File: config.mk
export PLATFORM = ihp-sg13g2
export DESIGN_NAME = fetch_unit
export DESIGN_NICKNAME = d
export VERILOG_FILES = /design/src/rtl/fetch_unit.sv
export SDC_FILE = /design/constraint.sdc
export NUM_CORES = 1
export LEC_CHECK = 0
export BUFFER_PORTS_ARGS = -buffer_cell sg13g2_buf_4
export CORE_UTILIZATION = 40
export CTS_BUF_LIST = sg13g2_buf_16
export DETAILED_ROUTE_END_ITERATION = 7
export GPL_TIMING_DRIVEN = 0
export SLEW_MARGIN = 10
export SYNTH_ARGS = -nofsm -noshare
export SYNTH_HDL_FRONTEND = slang
export SYNTH_SLANG_ARGS = --single-unit
File: constraint.sdc
create_clock -name clk -period 5.11 [get_ports clk]
set_input_delay 0.511 -clock clk [delete_from_list [all_inputs] [get_ports clk]]
set_output_delay 0.511 -clock clk [all_outputs]
set_load 0.01 [all_outputs]
File: src/rtl/fetch_unit.sv
`default_nettype none
// ============================================================================
// Module      : fetch_unit
// Description : RV32I instruction-fetch stage. Owns the program counter,
//               issues one word request at a time over a req/gnt/rvalid
//               handshake and presents {instr, pc} to decode, with stall
//               back-pressure and single-cycle branch redirect.
// Revision    : 1.0 - initial release
// ============================================================================
module fetch_unit #(
  parameter logic [31:0] RESET_PC  = 32'h0000_0000,
  parameter logic [31:0] NOP_INSTR = 32'h0000_0013
) (
  input  logic        clk,
  input  logic        rst,
  output logic        imem_req,
  output logic [31:0] imem_addr,
  input  logic        imem_gnt,
  input  logic        imem_rvalid,
  input  logic [31:0] imem_rdata,
  input  logic        stall,
  input  logic        branch_taken,
  input  logic [31:0] branch_target,
  output logic        if_valid,
  output logic [31:0] if_instr,
  output logic [31:0] if_pc
);

  typedef enum logic [1:0] {
    ST_ISSUE = 2'd0,
    ST_WAIT  = 2'd1,
    ST_HOLD  = 2'd2
  } state_t;

  localparam logic [31:0] C_ALIGN_MASK = 32'hFFFF_FFFC;

  state_t      r_state;
  state_t      w_state_nxt;
  logic        r_discard;
  logic        w_discard_nxt;
  logic [31:0] r_pc;
  logic [31:0] r_req_pc;
  logic [31:0] r_skid_instr;
  logic [31:0] r_skid_pc;

  logic        w_consume;
  logic        w_slot_free;
  logic        w_fire;
  logic        w_load_slot;
  logic        w_load_skid;
  logic        w_skid_to_slot;
  logic [31:0] w_target;

  // Decode takes the output slot at this edge when it is valid and not stalled.
  assign w_consume   = if_valid && !stall;
  assign w_slot_free = !if_valid || w_consume;
  assign imem_req    = (r_state == ST_ISSUE) && w_slot_free;
  assign imem_addr   = r_pc;
  assign w_fire      = imem_req && imem_gnt;
  // Masking (rather than slicing) keeps every target bit in use.
  assign w_target    = branch_target & C_ALIGN_MASK;

  // Next-state and datapath-control decode; a redirect overrides all else.
  always_comb begin
    w_state_nxt    = r_state;
    w_discard_nxt  = r_discard;
    w_load_slot    = 1'b0;
    w_load_skid    = 1'b0;
    w_skid_to_slot = 1'b0;
    if (branch_taken) begin
      case (r_state)
        ST_ISSUE: begin
          // A request granted alongside the redirect fetches a stale address.
          if (w_fire) begin
            w_state_nxt   = ST_WAIT;
            w_discard_nxt = 1'b1;
          end
        end
        ST_WAIT: begin
          if (imem_rvalid) begin
            w_state_nxt   = ST_ISSUE;
            w_discard_nxt = 1'b0;
          end else begin
            w_discard_nxt = 1'b1;
          end
        end
        default: begin
          w_state_nxt   = ST_ISSUE;
          w_discard_nxt = 1'b0;
        end
      endcase
    end else begin
      case (r_state)
        ST_ISSUE: begin
          if (w_fire) w_state_nxt = ST_WAIT;
        end
        ST_WAIT: begin
          if (imem_rvalid) begin
            if (r_discard) begin
              w_discard_nxt = 1'b0;
              w_state_nxt   = ST_ISSUE;
            end else if (w_slot_free) begin
              w_load_slot = 1'b1;
              w_state_nxt = ST_ISSUE;
            end else begin
              w_load_skid = 1'b1;
              w_state_nxt = ST_HOLD;
            end
          end
        end
        ST_HOLD: begin
          if (w_consume) begin
            w_skid_to_slot = 1'b1;
            w_state_nxt    = ST_ISSUE;
          end
        end
        default: begin
          w_state_nxt = ST_ISSUE;
        end
      endcase
    end
  end

  // State and discard flag registers.
  always_ff @(posedge clk or posedge rst) begin
    if (rst) begin
      r_state   <= ST_ISSUE;
      r_discard <= 1'b0;
    end else begin
      r_state   <= w_state_nxt;
      r_discard <= w_discard_nxt;
    end
  end

  // Program counter and in-flight address; redirect wins over the +4 advance.
  always_ff @(posedge clk or posedge rst) begin
    if (rst) begin
      r_pc     <= RESET_PC;
      r_req_pc <= RESET_PC;
    end else begin
      if (branch_taken) begin
        r_pc <= w_target;
      end else if (w_fire) begin
        r_pc <= r_pc + 32'd4;
      end
      if (w_fire) r_req_pc <= r_pc;
    end
  end

  // Output slot toward decode; an empty slot always shows the NOP encoding.
  always_ff @(posedge clk or posedge rst) begin
    if (rst) begin
      if_valid <= 1'b0;
      if_instr <= NOP_INSTR;
      if_pc    <= RESET_PC;
    end else if (branch_taken) begin
      if_valid <= 1'b0;
      if_instr <= NOP_INSTR;
    end else if (w_load_slot) begin
      if_valid <= 1'b1;
      if_instr <= imem_rdata;
      if_pc    <= r_req_pc;
    end else if (w_skid_to_slot) begin
      if_valid <= 1'b1;
      if_instr <= r_skid_instr;
      if_pc    <= r_skid_pc;
    end else if (w_consume) begin
      if_valid <= 1'b0;
      if_instr <= NOP_INSTR;
    end
  end

  // Skid buffer; its contents are meaningful only while in HOLD.
  always_ff @(posedge clk or posedge rst) begin
    if (rst) begin
      r_skid_instr <= NOP_INSTR;
      r_skid_pc    <= RESET_PC;
    end else if (w_load_skid) begin
      r_skid_instr <= imem_rdata;
      r_skid_pc    <= r_req_pc;
    end
  end

endmodule
`default_nettype wire

==> metrics.yaml, run 1 <==
synthesis:
  ys_seq_elements: 188
  synth.area.mux_share_pct: 10.83
  synth_top_cell_by_area: "dfrbpq_1"
  synth_commonest_cells: "188 x dfrbpq_1, 162 x nand2_1, 89 x mux2_1"
  synth_area_leaders: "dfrbpq_1 62%, mux2_1 11%, nand2_1 7.9%, nand3_1 4.4%, buf_1 2.4%"
  synth-compound-area-share_pct: 5.300
  avgSynthCellArea_um2: 20.22
  synth_cell_types: 29
  yosysWarningCount: 1
  synth_top_flop_cell: "dfrbpq_1"
  synth_xor_xnor_area_share_pct: 2.630
  syn-instance-count: 737
  ys_seq_area_share_pct: 61.79
  netlist_area_um2: 14910
  synth_comb_area_leader: "simple AND/OR/NAND/NOR gates"
  yosys.area_share.simple_pct: 15.83
  synth_most_common_cell: "dfrbpq_1"
  yosys.area.top_type_share_pct: 61.79
global_route:
  grt_max_degree: 17
  grt_pass1_vias: 6892
  gr-usage-all-layers_pct: 8.688
  gr-total-overflow: 0
  grt_pass1_wl_um: 51030
  grt_antenna_before_repair: 0
setup_path:
  worst_setup_path_start_kind: "input pin"
  crit_type: "input pin to flop"
  cp.arrival_ns: 2.07
  crit_top_cell: "buf_1"
  crit_chain: "buf_4, and2_1, buf_1, nand2_1, buf_1, buf_2, buf_1, buf_2, buf_1, mux2_1"
  r2r_end: "r_skid_pc[15]$_DFFE_PP0P_"
  cp_max_fo: 8
  cp.required_ns: 5.28
  timing.rr.start: "if_valid$_DFFE_PP0P_"
  worstRegToRegCells: 9
  cp_slowest_stage_delay_ns: 0.27
  r2r_slack_ns: 3.28
  endpoint_kind: "flop"
  slowest_stage: "buf_1"
floorplan:
  die_w_um: 228.0
  initial_utilization_pct: 40.97
  core_um2: 36380
  io_pins: 168
  die_area_um2: 52000
  num_rows: 50
  die_h_um: 228.0
  tap_cells: 0
finish:
  antenna_cells: 0
  syn_to_final_growth_pct: 34.49
  final_area_um2: 20050
  fin_util_pct: 55.10
  nets: 1097
  drive_gt1_share_pct: 21.48
sta:
  slew_viol_final: 0
  setup_viol_count_final: 0
  period_share_pct: 37.22
  final_hold_viol_count: 0
  timing_worst_slew_pin_value_ns: 0.4587
  drv_fanout: 1
  clock.fmax_ghz: 0.5257
  holdWs_ns: 0.2784
  clock-skew-final_ns: 0.02027
  slew_headroom_pct: 81.71
  grt_setup_unrepaired: "no"
  fin_crit_ns: 1.902
worst_hold_path:
  hold_path.startpoint: "r_skid_instr[5]$_DFFE_PP0P_"
  whs_path_depth: 2
  holdPathEnd: "if_instr[5]$_DFFE_PP0P_"
  hp-class: "flop to flop"
place:
  dp.final_hpwl_um: 25980
  gp_congestion: 0.5382
  placed_cell_area_um2: 17800
  io_buffers: 160
clock_network:
  postCtsSetupBuffers: 0
  cts_buffer_depth: 3
  cts_tree: "built"
  path_clk_slew_ns: 0.02
  cts.sinks: 188
  htreeDepth: 5
  cts-resized-gates: 0
  cts-hold-fix-buffers: 0
  clkLatencyLatePin_ns: 0.30
  ctsRootBufferMaster: "buf_16"
  numCtsBuffers: 49
routing:
  initialDrtViolationCount: 224
  postRouteAntennaNets: 0
  drt_first_pass_iters: 4
  drt-metal2-wl_um: 17510
  drc: 0
  post_drt_wl_per_cell_um: 33.00
  dr_wl_metal3_um: 15960
  vias: 6316
  viasPerCell: 6.138
  metal4WireLength_um: 489
  routed_wl_um: 33960
pwr:
  peakVddDrop_mv: 5.115
  cellLeakagePower_uw: 1.194
  power.density_nw_per_um2: 245.7
outcome:
  status: "finished, violations left"
  violations: "max-fanout violations"
run:
  max_cap_viol_count: 0
==> worst max-delay path by stage <==
| stage | cells after the start | to | startpoint |
|---|---|---|---|
| after global placement | 2 | if_pc[14]$_DFFE_PP0P_ | rst |
| after CTS | 10 | r_skid_pc[15]$_DFFE_PP0P_ | stall |
| final | 10 | r_skid_pc[15]$_DFFE_PP0P_ | stall |
| after floorplan | 1 | if_instr[0]$_DFFE_PP1P_ | rst |
| after global routing | 10 | r_skid_pc[22]$_DFFE_PP0P_ | stall |
| after detailed placement | 10 | r_skid_pc[18]$_DFFE_PP0P_ | stall |
==> critical path: cells and delay by family <==
kind          cells  cell delay, ns
simple gates      2            0.14
mux               1            0.22
buf+inv           7            1.19
==> routing by layer <==
layer	part of all wire, %	track usage, %	vias up
Metal3	47	14.43	87
Metal4	1.4	0.1263	0
Metal1	-	-	3265
Metal2	52	20.80	2964
Metal5	0	0	-
==> placed cells by master, fill, tap and decap left out, drive strengths merged, types with 4 or more instances in the layout <==
master	Yosys	routed
buf	58	343
dfrbpq	188	188
nand2	162	162
mux2	89	89
nand3	73	73
o21ai	35	35
a22oi	31	31
xor2	24	24
inv	11	15
nand4	10	10
and2	7	7
nor3	7	7
nor2	6	6
a21oi	6	6
nor4	6	6
nand2b	5	5
tielo	1	4
==> registers in the layout (all words and copies together) (netlist names) <==
name          flops
if_instr         32
if_pc            30
if_valid          1
imem_addr        30
r_discard         1
r_req_pc         30
r_skid_instr     32
r_skid_pc        30
r_state           2
==> area by class of cell <==
cell class              instances  area, um^2
repair buffers                236        2874
clock buffers                  49        2223
fillers                      1892       16330
clock inverters                 4       21.77
tie cells                       4       29.03
plain buffers                  58       471.7
multi-input cells             479        5157
inverters                      11       59.88
flip-flops and latches        188        9210
==> cell families (layout without fill, tap and decap cells) <==
logic type             Yosys count  after routing
flip-flops                     188            188
AND/OR/NAND/NOR                285            285
AO/OA/AOI/OAI                   78             78
buffers and inverters           69            358
other                            1              4
XOR/XNOR                        27             27
multiplexers                    89             89
==> per-stage QoR <==
stage	setup WS, ns	TNS, ns	instances	power [uW]
after floorplan	1.201	0	740	2711
after global placement	-0.2041	-24.73	900	3018
after detailed placement	2.873	0	976	3015
after CTS	3.181	0	1029	4954
after global routing	3.058	0	1029	5079
final	3.208	0	1029	4925
==> where the power goes <==
part	internal (uW)	switching, uW
clock	1390	540
combinational	293	220
sequential	2360	118
total	4050	878
(Power assumes the default switching activity.)
==> run 2: changes to the inputs <==
- clock period: 5.11 -> 1.9 ns (I/O delays scaled with it)
==> run 2 against run 1 <==
  * The flow still finishes with violations (max-fanout violations)
  * Clock power rose to 2.7 times the previous value
  * Cell area up 0.23%
  * Critical path type is now flop to flop
  * Combinational power rose to 2.7 times the previous value
  * Via count down 1.2%
  * Highest routed layer unchanged
  * Clock skew down 0.015 ns
  * Sequential cell count unchanged
  * Final cell count up 0.29%
  * Core utilization up 0.12 points
==> metrics.yaml, run 2 (synthesized netlist as in run 1, its figures left out) <==
sta:
  setup_viol_count_final: 0
  drv_fanout: 1
  slew_viol_final: 0
  holdWs_ns: 0.06324
  final.setup.tns_ns: 0
  slew_headroom_pct: 80.70
  period_share_pct: 88.57
  grt_setup_unrepaired: "no"
  final_hold_viol_count: 0
  clock.fmax_ghz: 0.5943
  clock-skew-final_ns: 0.005071
  fin_crit_ns: 1.683
  timing_worst_slew_pin_value_ns: 0.4840
worst_hold_path:
  whs_path_depth: 2
  holdPathEnd: "r_skid_instr[0]$_DFFE_PP1P_"
  hold_path.startpoint: "imem_rdata[0]"
  hp-class: "input pin to flop"
global_route:
  grt_pass1_vias: 6926
  grt_antenna_before_repair: 0
  grt_pass1_wl_um: 51470
  grt_max_degree: 17
  gr-total-overflow: 0
  gr-usage-all-layers_pct: 8.716
pwr:
  switchingPower_uw: 2369
  seqPwrFrac_pct: 50.4
  swShare_pct: 17.88
  power.clock.fraction_pct: 39.2
  cellLeakagePower_uw: 1.190
  peakVddDrop_mv: 11.86
  power.density_nw_per_um2: 659.5
  power.internal_uw: 10880
  combPwrFrac_pct: 10.4
  total_power_uw: 13250
floorplan:
  initial_utilization_pct: 40.97
  die_h_um: 228.0
  tap_cells: 0
  io_pins: 168
  core_um2: 36380
  die_area_um2: 52000
  num_rows: 50
  die_w_um: 228.0
finish:
  antenna_cells: 0
  syn_to_final_growth_pct: 34.79
  multi_input_area_um2: 5157
  drive_gt1_share_pct: 21.71
  seq_area_um2: 9210
  reg_top3: "if_instr x32, r_skid_instr x32"
  mostFrequentLayoutCell: "dfrbpq_1"
  final_cell_mix: "188 x dfrbpq_1, 162 x nand2_1, 161 x buf_4"
  nets: 1100
  fillers: 1916
setup_path:
  timing.rr.start: "if_valid$_DFFE_PP0P_"
  crit_chain: "and2_1, buf_1, nand2_1, buf_1, buf_2, buf_2, buf_2, buf_1, mux2_1"
  cp_slowest_stage_delay_ns: 0.25
  cp.required_ns: 2.06
  cp_max_fo: 8
  critical-path-top-delay-family: "buffers and inverters"
  r2r_end: "r_skid_pc[10]$_DFFE_PP0P_"
  cp.arrival_ns: 1.85
  crit_type: "flop to flop"
  worst_setup_path_start_kind: "flop"
  endpoint_kind: "flop"
  slowest_stage: "buf_1"
  worstRegToRegCells: 9
  critical_path_buf_inv_count: 6
  r2r_slack_ns: 0.22
place:
  dp.final_hpwl_um: 26120
  io_buffers: 160
  gp_congestion: 0.5376
run:
  max_cap_viol_count: 0
clock_network:
  numCtsBuffers: 49
  cts_buffer_depth: 3
  cts_tree: "built"
  ctsRootBufferMaster: "buf_16"
  htreeDepth: 5
  clkLatencyLatePin_ns: 0.29
  cts.sinks: 188
  path_clk_slew_ns: 0.02
routing:
  initialDrtViolationCount: 248
  drt_first_pass_iters: 4
  post_drt_wl_per_cell_um: 32.67
  drc: 0
  routed_wl_um: 33720
  vias: 6238
  viasPerCell: 6.045
  postRouteAntennaNets: 0
outcome:
  status: "finished, violations left"
  violations: "max-fanout violations"
## run 2: cell count changes in the layout (fill, tap and decap cells not counted)
cell / delta
buf_1: +1
buf_8: +1
buf_2: +1
inv_1: -1
inv_4: +1
## run 2: worst max-delay path by stage
stage / start / end / depth (start not counted)
2_1_floorplan: r_state[1]$_DFFE_PP0P_ / imem_addr[24]$_DFFE_PP0P_ / 8
3_3_place_gp: rst / imem_addr[13]$_DFFE_PP0P_ / 2
3_5_place_dp: stall / r_skid_pc[18]$_DFFE_PP0P_ / 10
4_1_cts: if_valid$_DFFE_PP0P_ / r_skid_pc[10]$_DFFE_PP0P_ / 9
5_1_grt: if_valid$_DFFE_PP0P_ / if_pc[14]$_DFFE_PP0P_ / 9
6_report: if_valid$_DFFE_PP0P_ / r_skid_pc[10]$_DFFE_PP0P_ / 9
## run 2: through the flow
step                      worst slack [ns]  instance area [um^2]  instances  utilization [%]
final                               0.2172                 20090       1032            55.23
after global routing               0.03634                 20090       1032            55.23
after CTS                          0.02738                 20050       1029            55.12
after detailed placement          0.001771                 17810        976            48.95
after global placement              0.1833                 17250        900            47.43
after floorplan                     0.6278                 14930        740                -
## run 2: cell type report
class                      instances  share of cell area (%)
clock buffer                      49                   11.06
buffer                            58                   2.348
tie                                4                  0.1445
clock inverter                     4                  0.1084
multi-input combinational        479                   25.67
timing repair buffer             239                   14.50
sequential                       188                   45.84
inverter                          11                  0.3251
## run 2: routing by layer
metal   wire (um)  up-vias  track usage, %
Metal1          -     3285               -
Metal2      17450     2898           20.66
Metal3      15760       55           14.63
Metal4        506        0          0.1431
Metal5          0        -               0
## run 2: worst register-to-register path, stage delays in order, from the launching register on
cell      delay (ns)
dfrbpq_1        0.20
and2_1          0.08
buf_1           0.16
nand2_1         0.07
buf_1           0.12
buf_2           0.13
buf_2           0.17
buf_2           0.15
buf_1           0.25
mux2_1          0.22
## run 2: repair_timing
| item | CTS | global route |
|---|---|---|
| hold buffers | 0 | 0 |
| endpoints found under the setup margin | 0 | 21 |
| setup buffers | 0 | 3 |
| gates resized for setup | 0 | 1 |
## run 2: power groups by stage
| stage | Combinational [uW] | Sequential [uW] | Clock [uW] |
|---|---|---|---|
| 2_1_floorplan | 549 | 6690 | 0 |
| 3_3_place_gp | 1330 | 6710 | 0 |
| 3_5_place_dp | 1400 | 6710 | 0 |
| 4_1_cts | 1410 | 6680 | 5230 |
| 5_1_grt | 1510 | 6740 | 5400 |
| 6_report | 1380 | 6670 | 5200 |
==> run 3: changes to the inputs <==
- GPL_ROUTABILITY_DRIVEN: unset -> 0
- clock period: 1.9 -> 1.45 ns (I/O delays scaled with it)
==> run 3 against run 2 <==
  * The flow still finishes with violations (max-fanout violations)
  * Sequential share of layout area is 0.73 points lower
  * Maximum frequency rose by 22%
  * Setup slack worse by 0.14 ns
  * Critical path depth grew 1
  * Clock skew down 0.0011 ns
  * Die area did not move
  * Via count increased by 1.3%
  * Core utilization up 0.95 points
  * Power grew 31%
  * First-iteration DRC count increased by 8.5%
  * Final cell count increased by 1.4%
  * Clock power rose by 31%
  * Highest routed layer unchanged
==> metrics.yaml, run 3 (synthesized netlist as in run 1, its figures left out) <==
clock_network:
  cts_tree: "built"
  clkLatencyLatePin_ns: 0.29
  path_clk_slew_ns: 0.02
  cts.sinks: 188
  numCtsBuffers: 49
  cts_buffer_depth: 3
  ctsRootBufferMaster: "buf_16"
  htreeDepth: 5
sta:
  final_hold_viol_count: 0
  setup_viol_count_final: 0
  timing_worst_slew_pin_value_ns: 0.2852
  drv_fanout: 1
  holdWs_ns: 0.01891
  grt_setup_unrepaired: "yes"
  period_share_pct: 94.83
  clock-skew-final_ns: 0.003960
  fin_crit_ns: 1.375
  clock.fmax_ghz: 0.7273
  slew_headroom_pct: 88.63
  final.setup.tns_ns: 0
  slew_viol_final: 0
global_route:
  gr-total-overflow: 0
  grt_pass1_wl_um: 51710
  grt_max_degree: 17
  grt_pass1_vias: 6955
  gr-usage-all-layers_pct: 8.755
  grt_antenna_before_repair: 0
finish:
  fillers: 1899
  nets: 1114
  antenna_cells: 0
  fin_util_pct: 56.17
  reg_top3: "if_instr x32, r_skid_instr x32"
  multi_input_area_um2: 5195
  final_area_um2: 20440
  drive_gt1_share_pct: 25.24
  seq_area_um2: 9219
  instances_no_fill: 1046
  syn_to_final_growth_pct: 37.10
  final_cell_mix: "183 x dfrbpq_1, 172 x buf_4, 161 x nand2_1"
  mostFrequentLayoutCell: "dfrbpq_1"
outcome:
  violations: "max-fanout violations"
  status: "finished, violations left"
floorplan:
  core_um2: 36380
  die_area_um2: 52000
  num_rows: 50
  initial_utilization_pct: 40.97
  die_h_um: 228.0
  die_w_um: 228.0
  io_pins: 168
  tap_cells: 0
place:
  dp.final_hpwl_um: 26120
  io_buffers: 160
  placed_cell_area_um2: 17810
  placed_cells: 976
pwr:
  swShare_pct: 17.96
  peakVddDrop_mv: 15.56
  combPwrFrac_pct: 10.6
  power.clock.fraction_pct: 39.2
  power.internal_uw: 14290
  power.density_nw_per_um2: 852.6
  cellLeakagePower_uw: 1.177
  switchingPower_uw: 3128
  seqPwrFrac_pct: 50.2
worst_hold_path:
  hp-class: "input pin to flop"
setup_path:
  cp.required_ns: 1.60
  endpoint_kind: "flop"
  crit_type: "flop to flop"
  cp.arrival_ns: 1.53
  cp_max_fo: 8
  worst_setup_path_start_kind: "flop"
routing:
  post_drt_wl_per_cell_um: 32.63
  initialDrtViolationCount: 269
  drt_first_pass_iters: 4
  postRouteAntennaNets: 0
  viasPerCell: 6.043
  drc: 0
  routed_wl_um: 34130
  vias: 6321
run:
  max_cap_viol_count: 0
## run 3: critical path: stages, from the launching register on
cell	delay, ns
dfrbpq_1	0.18
buf_8	0.08
or2_1	0.13
buf_8	0.09
nor4_2	0.12
buf_2	0.13
buf_8	0.09
buf_16	0.07
nand4_1	0.13
xor2_1	0.14
o21ai_1	0.08
## run 3: layout make-up
class	instances	area share [%]
multi-input combinational	479	25.42
clock buffer	49	10.88
clock inverter	4	0.1065
timing repair buffer	255	15.72
buffer	56	2.300
sequential	188	45.11
inverter	11	0.3196
tie	4	0.1421
## run 3: worst paths after layout
| path | startpoint | to | slack [ns] | cells after the start |
|---|---|---|---|---|
| setup reg to reg | r_state[1]$_DFFE_PP0P_ | imem_addr[26]$_DFFE_PP0P_ | 0.07 | 10 |
| max in group asynchronous | rst | r_req_pc[11]$_DFFE_PP0P_ | 0.33 | 7 |
| hold / removal | imem_rdata[0] | r_skid_instr[0]$_DFFE_PP1P_ | 0.02 | 2 |
| hold reg to reg | r_skid_instr[0]$_DFFE_PP1P_ | r_skid_instr[0]$_DFFE_PP1P_ | 0.28 | 2 |
| setup / recovery | r_state[1]$_DFFE_PP0P_ | imem_addr[26]$_DFFE_PP0P_ | 0.07 | 10 |
| min in group asynchronous | rst | r_skid_instr[3]$_DFFE_PP0P_ | 0.22 | 3 |
## run 3: per-layer routing
layer   vias up  global-route usage, %  wire [um]
Metal5        -                      0          0
Metal4        0                 0.1263        570
Metal3       63                  14.70      15840
Metal2     2945                  20.76      17730
Metal1     3313                      -          -
## run 3: metrics by stage
step	setup WS (ns)	power [uW]
floorplan	0.1778	9490
global placement	-0.2217	10540
detailed placement	-0.4056	10630
CTS	-0.01350	17470
global route	-0.03601	17940
finish	0.07497	17420
## run 3: timing repair
item / CTS / global route
pin swaps: 5 / 9
hold buffers: 2 / 0
hold endpoints to repair: 2 / 0
resized for setup: 29 / 23
setup endpoints to repair: 114 / 87
setup buffers: 6 / 11
## run 3: power groups by stage
stage | clock [uW] | combinational (uW) | sequential [uW]
6_report | 6820 | 1850 | 8750
5_1_grt | 7080 | 2020 | 8850
4_1_cts | 6860 | 1860 | 8760
3_5_place_dp | 0 | 1830 | 8800
3_3_place_gp | 0 | 1750 | 8790
2_1_floorplan | 0 | 719 | 8770
